$ cat src/rtl/ppc_uop_sequencer.sv
// Fetch-to-decode sequencer: cracks PowerPC update-form loads/stores and lmw/stmw into simple uops
// behind a registered valid/ready output stage.
module ppc_uop_sequencer #(
  parameter int PC_WIDTH    = 32,
  parameter int INSTR_WIDTH = 32,
  parameter bit MW_EN       = 1'b1
) (
  input  logic                  clk,
  input  logic                  rst_n,
  input  logic                  flush,
  input  logic                  in_valid,
  output logic                  in_ready,
  input  logic [0:INSTR_WIDTH-1] in_instr,
  input  logic [0:PC_WIDTH-1]   in_pc,
  output logic                  out_valid,
  input  logic                  out_ready,
  output logic [0:INSTR_WIDTH-1] out_instr,
  output logic [0:PC_WIDTH-1]   out_pc,
  output logic                  out_last,
  output logic                  busy
);

  typedef enum logic [1:0] {IDLE, UPD2, MULTI} state_t;

  state_t      state_reg;
  logic [0:5]  base_reg;
  logic [0:4]  cur_rt_reg;
  logic [0:4]  ra_reg;
  logic [0:15] disp_reg;

  logic [0:5]  opcd;
  logic [0:4]  rt;
  logic [0:4]  ra;
  logic [0:15] d;
  logic        is_upd_op;
  logic        is_upd_store;
  logic        is_upd;
  logic        is_mw;
  logic        accept;
  logic        load_slot;

  assign opcd = in_instr[0:5];
  assign rt   = in_instr[6:10];
  assign ra   = in_instr[11:15];
  assign d    = in_instr[16:31];

  assign is_upd_op    = opcd inside {6'd33, 6'd35, 6'd37, 6'd39, 6'd41, 6'd43, 6'd45};
  assign is_upd_store = opcd inside {6'd37, 6'd39, 6'd45};
  // Loads that would overwrite their own base (RA==RT) are invalid forms and pass through untouched.
  assign is_upd = is_upd_op && (ra != 5'd0) && (is_upd_store || (ra != rt));
  assign is_mw  = MW_EN && ((opcd == 6'd46) || (opcd == 6'd47));

  assign load_slot = ~out_valid | out_ready;
  assign in_ready  = ~flush & (state_reg == IDLE) & load_slot;
  assign accept    = in_valid & in_ready;
  assign busy      = (state_reg != IDLE);

  always_ff @(posedge clk) begin
    if (!rst_n) begin
      state_reg  <= IDLE;
      out_valid  <= 1'b0;
      out_instr  <= '0;
      out_pc     <= '0;
      out_last   <= 1'b0;
      base_reg   <= '0;
      cur_rt_reg <= '0;
      ra_reg     <= '0;
      disp_reg   <= '0;
    end else if (flush) begin
      state_reg <= IDLE;
      out_valid <= 1'b0;
      out_last  <= 1'b0;
    end else if (load_slot) begin
      case (state_reg)
        UPD2: begin
          // Second half of an update form: addi RA,RA,D writes back the effective address.
          out_instr <= {6'd14, ra_reg, ra_reg, disp_reg};
          out_last  <= 1'b1;
          state_reg <= IDLE;
        end
        MULTI: begin
          out_instr  <= {base_reg, cur_rt_reg, ra_reg, disp_reg};
          out_last   <= (cur_rt_reg == 5'd31);
          cur_rt_reg <= cur_rt_reg + 5'd1;
          disp_reg   <= disp_reg + 16'd4;
          if (cur_rt_reg == 5'd31) state_reg <= IDLE;
        end
        default: begin
          if (accept) begin
            out_valid <= 1'b1;
            out_pc    <= in_pc;
            ra_reg    <= ra;
            if (is_upd) begin
              out_instr <= {opcd[0:4], 1'b0, rt, ra, d};
              out_last  <= 1'b0;
              disp_reg  <= d;
              state_reg <= UPD2;
            end else if (is_mw) begin
              base_reg   <= (opcd == 6'd46) ? 6'd32 : 6'd36;
              out_instr  <= {((opcd == 6'd46) ? 6'd32 : 6'd36), rt, ra, d};
              cur_rt_reg <= rt + 5'd1;
              disp_reg   <= d + 16'd4;
              out_last   <= (rt == 5'd31);
              state_reg  <= (rt == 5'd31) ? IDLE : MULTI;
            end else begin
              out_instr <= in_instr;
              out_last  <= 1'b1;
              state_reg <= IDLE;
            end
          end else begin
            out_valid <= 1'b0;
          end
        end
      endcase
    end
  end

endmodule

$ cat config.mk
export PLATFORM = ihp-sg13g2
export DESIGN_NAME = ppc_uop_sequencer
export DESIGN_NICKNAME = d
export VERILOG_FILES = /design/src/rtl/ppc_uop_sequencer.sv
export SDC_FILE = /design/constraint.sdc
export NUM_CORES = 1
export LEC_CHECK = 0
export BUFFER_PORTS_ARGS = -buffer_cell sg13g2_buf_2
export CAP_MARGIN = 20
export CORE_ASPECT_RATIO = 1.5
export CORE_UTILIZATION = 50
export DETAILED_ROUTE_END_ITERATION = 8
export PLACE_DENSITY = 0.75
export SKIP_CTS_REPAIR_TIMING = 1
export SLEW_MARGIN = 25
export SYNTH_ARGS = -nofsm -noshare
export SYNTH_HDL_FRONTEND = slang
export SYNTH_SLANG_ARGS = --single-unit
$ cat constraint.sdc
create_clock -name clk -period 2.5 [get_ports clk]
set_clock_uncertainty 0.2 [all_clocks]
set_input_delay 0.125 -clock clk [delete_from_list [all_inputs] [get_ports clk]]
set_output_delay 0.125 -clock clk [all_outputs]
set_load 0.02 [all_outputs]
# Word level (Yosys, flattened, before mapping)
# Cells that the tools add are included.
[op_classes] n_bitwise=10 n_mux=24 n_addsub=4 n_reduce_logical=23 eq_ne=16
[ops] op="$mux W32" n=3
[ops] op="$pmux W32 S2" n=1
[ops] op="$eq A6 B6 Y1 const B" n=9
[ops] op="$mux W16" n=3
[ops] op="$add A16 B3 Y16 const B" n=2
[ops] op="$pmux W16 S2" n=1
[ops] op="$mux W5" n=3
[ops] op="$reduce_and A6 Y1" n=2
[ops] op="$add A5 B1 Y5 const B" n=2
[ops] op="$eq A5 B5 Y1 const B" n=2
[ops] op="$mux W2" n=5
[ops] op="$pmux W5 S2" n=1
[ops] op="$reduce_bool A3 Y1" n=3
[ops] op="$reduce_bool A7 Y1" n=1
[ops] op="$not A1 Y1" n=6
[ops] op="$reduce_and A3 Y1" n=2
[ops] op="$reduce_bool A2 Y1" n=3
[ops] op="$ne A5 B5 Y1" n=1
[ops] op="$reduce_and A5 Y1" n=1
[ops] op="$reduce_bool A5 Y1" n=1
[ops] op="$mux W1" n=4
[ops] op="$pmux W2 S2" n=1
[ops] op="$reduce_and A2 Y1" n=2
[ops] op="$reduce_and A4 Y1" n=1
[ops] op="other kinds (12)" n=17
[word_totals] register_bits=100 output_inout_bits=68 elab_cells=86 input_bits=69

# Logic depth before layout (Yosys ltp)
# Gate-level depths: netlist of run 1.
[logic_depth] ltp_word=7 mapped_depth=10 ltp_nobuf=7

# Worst setup path after synthesis of run 1
# No wires, ideal clock.
[synth_path] path_kind="flip-flop to flip-flop" startpoint="reg out_valid" endpoint="reg disp_reg[2] (netlist bit)" arrival_time_ns=1.106 setup_slack_ns=1.072 t_required_ns=2.177 stages_incl_launch_ff=10 setup_time_ns=0.123 synth_period_minus_slack_ns=1.428 path_buffers=2 path_cell_list="dfrbpq_1 -> nor2b_2 -> or4_1 -> buf_4 -> buf_1 -> nor2_1 -> mux2_1 -> a22oi_1 -> nand2b_1 -> o21ai_1"
[synth_via] elab_chain_len=6
[synth_lines] element="start: declaration" line="15" rtl="output logic out_valid,"
[synth_lines] element="start signal: assignment" line="61" rtl="out_valid <= 1'b0;"
[synth_lines] element="start signal: assignment" line="71" rtl="out_valid <= 1'b0;"
[synth_lines] element="start signal: assignment" line="90" rtl="out_valid <= 1'b1;"
[synth_lines] element="$not A1 Y1 *" line="53" rtl="assign load_slot = ~out_valid | out_ready;"
[synth_lines] element="$or A1 B1 Y1 *" line="53"
[synth_lines] element="$and A1 B1 Y1" line="54" rtl="assign in_ready = ~flush & (state_reg == IDLE) & load_slot;"
[synth_lines] element="$and A1 B1 Y1" line="55" rtl="assign accept = in_valid & in_ready;"
[synth_lines] element="$reduce_bool A2 Y1 (no line)"
[synth_lines] element="$reduce_and A5 Y1 (no line) *"
[synth_lines] element="end signal: assignment" line="85" rtl="disp_reg <= disp_reg + 16'd4;"
[synth_lines] element="end signal: assignment" line="102" rtl="disp_reg <= d + 16'd4;"
[synth_lines] element="end: declaration" line="29" rtl="logic [0:15] disp_reg;"
# Every way passes the cells marked *; elsewhere a longest branch is shown, timed or not.
# A chain may end at the register's enable or synchronous reset.

# Worst setup path in the final report of run 1
[layout_path] startpoint="in in_instr[10] (netlist bit)" endpoint="reg disp_reg[2] (netlist bit)"
[layout_via] elab_chain_len=6 word_cells_on_any_way=8 cone_classes="eq/ne: 1; mux: 3; reduce/logical: 4"
[layout_lines] element="start: declaration" line="13" rtl="input logic [0:INSTR_WIDTH-1] in_instr,"
[layout_lines] element="$ne A5 B5 Y1 *" line="50" rtl="assign is_upd = is_upd_op && (ra != 5'd0) && (is_upd_store || (ra != rt));"
[layout_lines] element="$logic_or A1 B1 Y1 *" line="50"
[layout_lines] element="$logic_and A1 B1 Y1 *" line="50"
[layout_lines] element="$mux W16" line="93" rtl="if (is_upd) begin"
[layout_lines] element="$mux W16" line="89" rtl="if (accept) begin"
[layout_lines] element="$pmux W16 S2" line="74" rtl="case (state_reg)"
# Every way passes the cells marked *; elsewhere a longest branch is shown, timed or not. The select of a mux whose other input is x is not followed.

==> results of run 1 <==
## where the power goes
group | internal [mW] | switching [mW]
Combinational | 0.161 | 0.184
Clock | 0.957 | 0.450
Sequential | 2.14 | 0.0200
Total | 3.26 | 0.654
## metrics by stage
step                      instances  setup slack [ns]  power (mW)
after global placement          904             0.591        2.45
after floorplan                 771              1.07        2.35
final                           986             0.166        3.92
after global routing            986            0.0343        4.03
after CTS                       921             0.542        3.87
after detailed placement        904             0.552        2.46
## cell type report
type,instances,area share (%)
clock buffer,17,5.52
inverter,12,0.481
multi-input combinational,506,34.2
sequential,96,34.6
tie,96,5.13
timing repair buffer,259,20.0
## logic make-up after synthesis
kind of cell | after synthesis | synth area share, %
compound gates | 178 | 16.8
xor+xnor | 23 | 3.31
buf+inv | 73 | 7.04
flops | 96 | 46.7
mux | 7 | 1.26
other cells | 1 | 0.0721
simple gates | 298 | 24.8
## cell usage in the layout (no fill, tap or decap), drive strengths merged, types with 7 or more instances in the layout
cell,n
tiehi,96
mux2,7
nand2b,7
dfrbpq,96
a21oi,111
nand4,13
nor2b,25
and2,11
a221oi,8
nor2,84
nand3,29
nor3,11
inv,12
o21ai,47
nand2,99
buf,211
xnor2,16
dlygate4sd3,65
xor2,7
## worst paths after layout
check / cells past startpoint / from / slack (ns) / endpoint
setup / recovery: 11 / in_instr[10] / 0.17 / disp_reg[2]
hold / removal: 5 / in_instr[3] / 0.01 / out_instr[3]
setup reg to reg: 8 / out_valid / 0.52 / disp_reg[0]
hold reg to reg: 2 / out_pc[31] / 0.10 / out_pc[31]
## metal layers
metal	vias to the layer above	part of all wire, %
Metal5	-	0.21
Metal4	7	5.0
Metal3	177	39
Metal2	2505	55
Metal1	2889	-
## worst register-to-register path: cells and delay by family, from the launching register on
kind / cells / stage delay, ns
AOI/OAI and AO/OA: 4 / 0.61
and+or+nand+nor: 2 / 0.42
DFF: 1 / 0.20
buffers and inverters: 2 / 0.43
==> run metrics, run 1 <==
status=finished, violations left; failing checks=fanout limit; IO Pins=137; GP Congestion=just under 0.6; Post-DP HPWL=18100 um; register area=4700 um^2; final hold violation count=0; TritonCTS buffer count=17; routed wl Metal3=9360 um; antenna fix cells=0; number of synthesized register bits=96; Fmax=428 MHz; Post-Syn Area=10100 um^2; peak supply drop=between 3 and 4 mV; largest net degree at the start of global routing=17; Metal2 usage in global routing=roughly a quarter; Max FO, Critical Path=8; kind of critical path=primary input to flip-flop; DRT Wirelength=23800 um; share of layout cells above drive strength 1=16.7%; Worst path slowest cell=dlygate4sd3_1; first-pass GRT wire length=34900 um; GR Layer Usage Metal4=less than 1%; worst path cell trace=dlygate4sd3_1 > buf_2 > xnor2_1 > nand4_1 > o21ai_1 > buf_1 > and3_2 > nand3_1 > xor2_1 > dlygate4sd3_1 > o21ai_1; remaining global-route overflow=0; Detailed Route Iter0 Violations=331; PortBufs=136; list of most frequent post-synthesis cells=a21oi_1 (110), nand2_1 (99), dfrbpq_1 (96), nor2_1 (81), o21ai_1 (47); gr usage total=9.58%; Core Area=19600 um^2; max-fanout violation count=1; gr busiest metal=Metal2; Final Critical Period=2.33 ns; Mapped Cells=676; Post-synth top flop=dfrbpq_1; RSZ-0062 raised after global routing=no; Final nets=1057; clk root buf=buf_8; count of maximum capacitance violations=0; final antenna-violating net count=0; CTS tree=done; P_leak=465 nW; most common cell in the netlist=a21oi_1; Fin Hold WS=just over 0.01 ns; Buf/Inv on CP=4; leading area contributor after synthesis=dfrbpq_1; wl on Metal2=about 13000 um; vias per cell=5.66; critical path launch point type=primary input; Detailed Routing Iterations Pass 1=4; delay-heaviest family, CP=buffers and inverters; Reg clk slew, reported paths=0.03 ns; maximum level of the CTS H-tree=4; HP Class=primary input to flip-flop; CTS sink count=96; Crit path largest cell delay=0.39 ns; vias in the first global route=roughly 5300; fin util=69.3%; initial antenna violation count=0; main area contributors after synthesis=dfrbpq_1 (47%), a21oi_1 (9.9%), nand2_1 (7.1%); Ys Warns=1; Die X=151 um; Post-DP Area=11800 um^2; Area Growth Syn to Fin=34.9%; relative slew slack=84.8%; Metal3 Use GR=14.1%; Tapcell Cnt=0; final slew viol count=0; Clock Tree Buf Depth=2; Worst Path Required=2.46 ns; Setup TNS=0 ns; Design Area, Final=13600 um^2; DIE AREA=31500 um^2; synthesized area per cell=approximately 15 um^2; Post-route DRC=0; pwr/cell area=288 nW/um^2; Unique masters post-synth=37; Skew-Pair Late Insertion Delay=0.29 ns; register area share after synthesis=a little under half; Filler cells=roughly 950; Die H=209 um; final worst path period share=93.4%; routed via count=5578; final setup vio count=0; Multi-input gate area=4650 um^2; Metal4 WL=1200 um; share of the synthesized area in the top cell type=46.7%; DR WL/cell=24.1 um; Initial Util=51.4%; num rows=45; worst-margin pin slew=0.382 ns; CP endpoint kind=flip-flop; Worst Path Arrival=around 2.3 ns
Note: power is estimated with default switching activity, not from simulation.
==> run 2, diff against run 1 <==
- ABC_AREA: not set -> 1
- PLACE_DENSITY: 0.75 -> 0.76
- clock period: 2.5 -> 2.75 ns (I/O delays scaled with it)
==> run 2 against run 1 <==
Net effect: cell count down 2.9%; critical path depth up 5; hold slack better by 0.024 ns; largest cell class unchanged; die area down 7.0%; setup slack better by 0.30 ns; the flow still finishes with violations (fanout limit); register-to-register slack better by 0.12 ns; synthesized cell count down 7.8%; area after synthesis down 8.8%; global-route usage down 0.28 points.
==> run metrics, run 2 <==
P_leak=approximately 410 nW; R2R setup slack=approximately 0.64 ns; share of layout cells above drive strength 1=18.2%; HP Class=primary input to flip-flop; relative slew slack=87.2%; GP Congestion=0.523; peak supply drop=between 3 and 4 mV; Unique masters post-synth=29; list of most frequent post-synthesis cells=a21oi_1 (126), dfrbpq_1 (96), inv_1 (91), o21ai_1 (84), nor2_1 (60); Final nets=1028; Post-Syn Area=9190 um^2; gr usage total=a little under a tenth; Reg clk slew, reported paths=~0.03 ns; Setup TNS=0 ns; main area contributors after synthesis=dfrbpq_1 (51%), a21oi_1 (12%), o21ai_1 (8.3%); Post-DP HPWL=16600 um; Fmax=437 MHz; remaining global-route overflow=0; DR WL/cell=24.0 um; Worst Path Arrival=2.25 ns; final setup vio count=0; PortBufs=136; number of synthesized register bits=96; fin util=72.7%; RSZ-0062 raised after global routing=no; CTS tree=done; most frequent cells in the layout=buf_2 (136), a21oi_1 (126), dfrbpq_1 (96), tiehi (96), inv_1 (91); Detailed Routing Iterations Pass 1=5; leading area contributor after synthesis=dfrbpq_1; vias in the first global route=4741; final antenna-violating net count=0; Die H=about 200 um; num rows=43; most common cell in the netlist=a21oi_1; worst-margin pin slew=around 0.32 ns; status=finished, violations left; final worst path period share=roughly 83%; Metal4 WL=1080 um; Post-synth top flop=dfrbpq_1; CTS sink count=96; Worst Path Required=approximately 2.7 ns; TritonCTS buffer count=17; max-fanout violation count=1; DIE AREA=29300 um^2; largest net degree at the start of global routing=17; critical path launch point type=primary input; Initial Util=51.2%; synthesized area per cell=14.8 um^2; commonest non-fill, non-tap cell in the layout=buf_2; Clock Tree Buf Depth=2; Post-route DRC=0; Detailed Route Iter0 Violations=381; Skew-Pair Late Insertion Delay=0.29 ns; CP endpoint kind=flip-flop; Mapped Cells=623; failing checks=fanout limit; IO Pins=between 100 and 150; Die X=146 um; final hold violation count=0; Core Area=between 15000 and 20000 um^2; maximum level of the CTS H-tree=4; count of maximum capacitance violations=0; kind of critical path=primary input to flip-flop; Max FO, Critical Path=6; antenna fix cells=0; vias per cell=5.64; Area Growth Syn to Fin=42.0%; routed wl Metal3=8960 um; Ys Warns=1; DRT Wirelength=23000 um; clk root buf=buf_8; final slew viol count=0; share of the synthesized area in the top cell type=51.2%; first-pass GRT wire length=30700 um; wl on Metal2=12900 um; Final Critical Period=2.29 ns; initial antenna violation count=0; routed via count=5401; Pwr Total=3.72 mW; pwr/cell area=about 290 nW/um^2; Tapcell Cnt=0; register area share after synthesis=51.2%
==> run 2: cell types whose count changed after synthesis, moves of 10 or more <==
cell	previous run	this run
inv_1	12	91
nor2_1	81	60
nand2_1	99	36
nand3_1	29	17
buf_2	10	0
and2_1	11	1
o21ai_1	47	84
a21oi_1	110	126
nor2b_1	24	4
==> run 2: cells by family (layout without fill, tap and decap cells) <==
| group | after synthesis | count (layout) | synth area share [%] |
|---|---|---|---|
| compound gates | 232 | 232 | 24.0 |
| other cells | 1 | 96 | 0.0790 |
| buf+inv | 132 | 371 | 9.32 |
| xor+xnor | 10 | 10 | 1.58 |
| simple gates | 152 | 152 | 13.8 |
| flops | 96 | 96 | 51.2 |
==> run 2: report_power, final <==
part	total, mW	switching (mW)	internal [mW]
combinational	0.420	0.240	0.180
sequential	2.03	0.0299	2.00
clock	1.28	0.406	0.870
total	3.72	0.676	3.05
==> run 2: metrics by stage <==
step	setup WS, ns	cells	instance area [um^2]	hold slack (ns)
final	0.464	957	13000	0.0340
after global routing	0.318	957	13000	0.0408
after CTS	0.681	889	11900	-0.180
after detailed placement	0.576	872	11200	0.0806
after global placement	0.629	872	11200	0.0741
after floorplan	0.957	718	9880	0.0465
==> run 2: cell type report <==
class | instances | area [um^2]
Clock buffer | 17 | 749
Fill cell | 807 | 4900
Inverter | 94 | 524
Multi-Input combinational cell | 394 | 3620
Sequential cell | 96 | 4700
Tie cell | 96 | 697
Timing Repair Buffer | 260 | 2750
==> run 2: path summary, 6_finish.rpt <==
kind | from | to | depth (start not counted)
worst max-delay path | in_instr[13] | disp_reg[0] | 16
worst min-delay path | in_instr[3] | out_instr[3] | 5
worst max register to register | state_reg[1] | out_instr[10] | 10
worst min register to register | out_pc[4] | out_pc[4] | 2
==> run 2: layer usage <==
layer,vias to the layer above,track usage (%),share of wire (%)
Metal1,2731,-,-
Metal2,2481,25.4,56
Metal3,189,13.4,39
Metal4,0,0,4.7
Metal5,-,0,0
==> run 2: worst max-delay path: stages <==
cell,delay (ns)
dlygate4sd3_1,0.36
buf_2,0.10
nor3_1,0.11
nand2_1,0.09
nor2b_1,0.11
nand2_2,0.07
nand4_1,0.21
nor3_2,0.14
nand4_1,0.29
nor3_2,0.17
nand3_1,0.17
nor2b_2,0.08
nand2_2,0.05
nand3_1,0.05
nand2_2,0.05
a21oi_2,0.05
==> run 3, diff against run 2 <==
- CORE_UTILIZATION: 50 -> 49
- PLACE_DENSITY: 0.76 -> 0.78
- clock period: 2.75 -> 2.1 ns (I/O delays scaled with it)
==> run 3 against run 2 <==
Net effect: the flow finishes with violations (hold timing, fanout limit); count of clock-buffer cells in the layout stayed put; first-iteration DRC count is 7.9% higher; sequential cell count stayed put; utilization is 1.5 points lower; power is 31% higher; die area is 1.6% higher; hold slack worse by 0.042 ns; global-route usage hardly changed; critical path type unchanged; sequential share of layout area is 0.40 points lower; register-to-register slack worse by 0.50 ns; via count is 0.70% higher; clock power is 31% higher.
==> run metrics, run 3 (synthesized netlist as in run 2, its figures left out) <==
final slew viol count=0; P_leak=about 440 nW; peak supply drop=around 5.6 mV; DRT Wirelength=23500 um; num rows=44; Fin Hold WS=-0.00774 ns; Final nets=1042; sequential power share=54.3%; Crit Reg-Reg Startpoint=disp_reg[12]; Worst Path Required=2.06 ns; kind of critical path=primary input to flip-flop; Multi-input gate area=3640 um^2; CP endpoint kind=flip-flop; Die H=about 200 um; final hold violation count=1; clk root buf=buf_8; first-pass GRT wire length=roughly 32000 um; Setup TNS=0 ns; Initial Util=49.6%; Filler cells=801; worst path cell trace=dlygate4sd3_1 > buf_2 > inv_1 > a21oi_1 > and2_1 > nand2_1 > buf_1 > buf_1 > buf_1 > buf_1 > o21ai_1 > a21oi_1; Max FO, Critical Path=8; Worst Setup SP=out_ready; setup slack at placement=0.0612 ns; Clock Tree Buf Depth=2; register area=around 4700 um^2; Worst path slowest cell=dlygate4sd3_1; worst-margin pin slew=0.227 ns; DR WL/cell=24.2 um; GP Congestion=~0.5; most frequent cells in the layout=buf_2 (137), a21oi_1 (126), dfrbpq_1 (96), tiehi (96), inv_1 (90); relative slew slack=90.9%; Area Growth Syn to Fin=43.6%; final setup vio count=0; Post-DP HPWL=about 17000 um; IO Pins=between 100 and 150; routed via count=approximately 5400; pwr/cell area=370 nW/um^2; final antenna-violating net count=0; Internal Power=~4.0 mW; Die X=147 um; Worst Path Arrival=1.93 ns; remaining global-route overflow=0; delay-heaviest family, CP=buffers and inverters; worst reg-to-reg path cell count=19; Critical Path End=out_pc[24]; DIE AREA=between 20000 and 30000 um^2; Final Critical Period=1.97 ns; Crit path largest cell delay=between 0.3 and 0.4 ns; Detailed Route Iter0 Violations=411; final worst slack=0.135 ns; count of maximum capacitance violations=0; maximum level of the CTS H-tree=4; CTS sink count=96; Core Area=18500 um^2; clock network fraction of design power=around a third; Fmax=509 MHz; CTS tree=done; PortBufs=136; commonest non-fill, non-tap cell in the layout=buf_2; Min-Delay Path Depth=4; switching pwr=~890 uW; final worst path period share=~94%; largest net degree at the start of global routing=17; Post-route DRC=0; HP Class=primary input to flip-flop; vias per cell=about 5.6; Tapcell Cnt=0; Pwr Total=4.88 mW; critical path's most frequent cell=buf_1; R2R setup slack=0.14 ns; Buf/Inv on CP=7; critical path launch point type=primary input; gr usage total=roughly a tenth; share of layout cells above drive strength 1=18.5%; Detailed Routing Iterations Pass 1=5; Crit path depth=12; antenna fix cells=0; sw frac=18.3%; Layout Cells excl Fill=971; Inst Count DP=876; initial antenna violation count=0; Skew-Pair Late Insertion Delay=0.29 ns; failing checks=hold timing, fanout limit; Combinational Power Share=11.3%; status=finished, violations left; Critical R2R Capture=disp_reg[1]; vias in the first global route=4792; max-fanout violation count=1; TritonCTS buffer count=17; Reg clk slew, reported paths=0.03 ns
==> run 3: cell types whose count changed in the layout (fill, tap and decap cells not counted), moves of 3 or more <==
cell and change:
nor2_1 -3, buf_1 +10, dlygate4sd3_1 +3, nor2_2 +3
==> run 3: routing by layer <==
| layer | up-vias | global-route usage, % | wire, um |
|---|---|---|---|
| Metal2 | 2446 | 25.3 | 12900 |
| Metal4 | 2 | 0 | 1380 |
| Metal5 | - | 0 | 4 |
| Metal1 | 2755 | - | - |
| Metal3 | 236 | 13.3 | 9220 |
==> run 3: through the flow <==
stage                     area [um^2]  utilization, %
after CTS                       12000            64.6
after global placement          11200            60.6
after detailed placement        11200            60.6
after global routing            13200            71.2
final                           13200            71.2
after floorplan                  9880               -
==> run 3: how the worst min path moves through the flow <==
stage | from | endpoint
2_1_floorplan | in_instr[31] | disp_reg[15]
3_3_place_gp | out_pc[18] | out_pc[18]
3_5_place_dp | out_pc[18] | out_pc[18]
4_1_cts | in_pc[26] | out_pc[26]
5_1_grt | in_instr[9] | cur_rt_reg[3]
6_report | in_instr[9] | cur_rt_reg[3]
==> run 3: final cells by class <==
class | count | share of cell area [%]
repair buffers | 274 | 21.8
clock buffers | 17 | 5.68
tie cells | 96 | 5.28
flip-flops and latches | 96 | 35.6
multi-input cells | 394 | 27.6
inverters | 94 | 3.99
==> run 3: worst min-delay path, stage by stage <==
cell and delay (ns):
buf_2 0.07, a21o_1 0.12, xnor2_1 0.08, a21oi_1 0.06
==> run 3: power groups by stage <==
stage	Sequential, mW	Combinational, mW	Clock (mW)
after detailed placement	2.67	0.454	0
after global placement	2.67	0.443	0
after global routing	2.66	0.604	1.76
after CTS	2.65	0.458	1.70
after floorplan	2.71	0.216	0
final	2.65	0.552	1.68
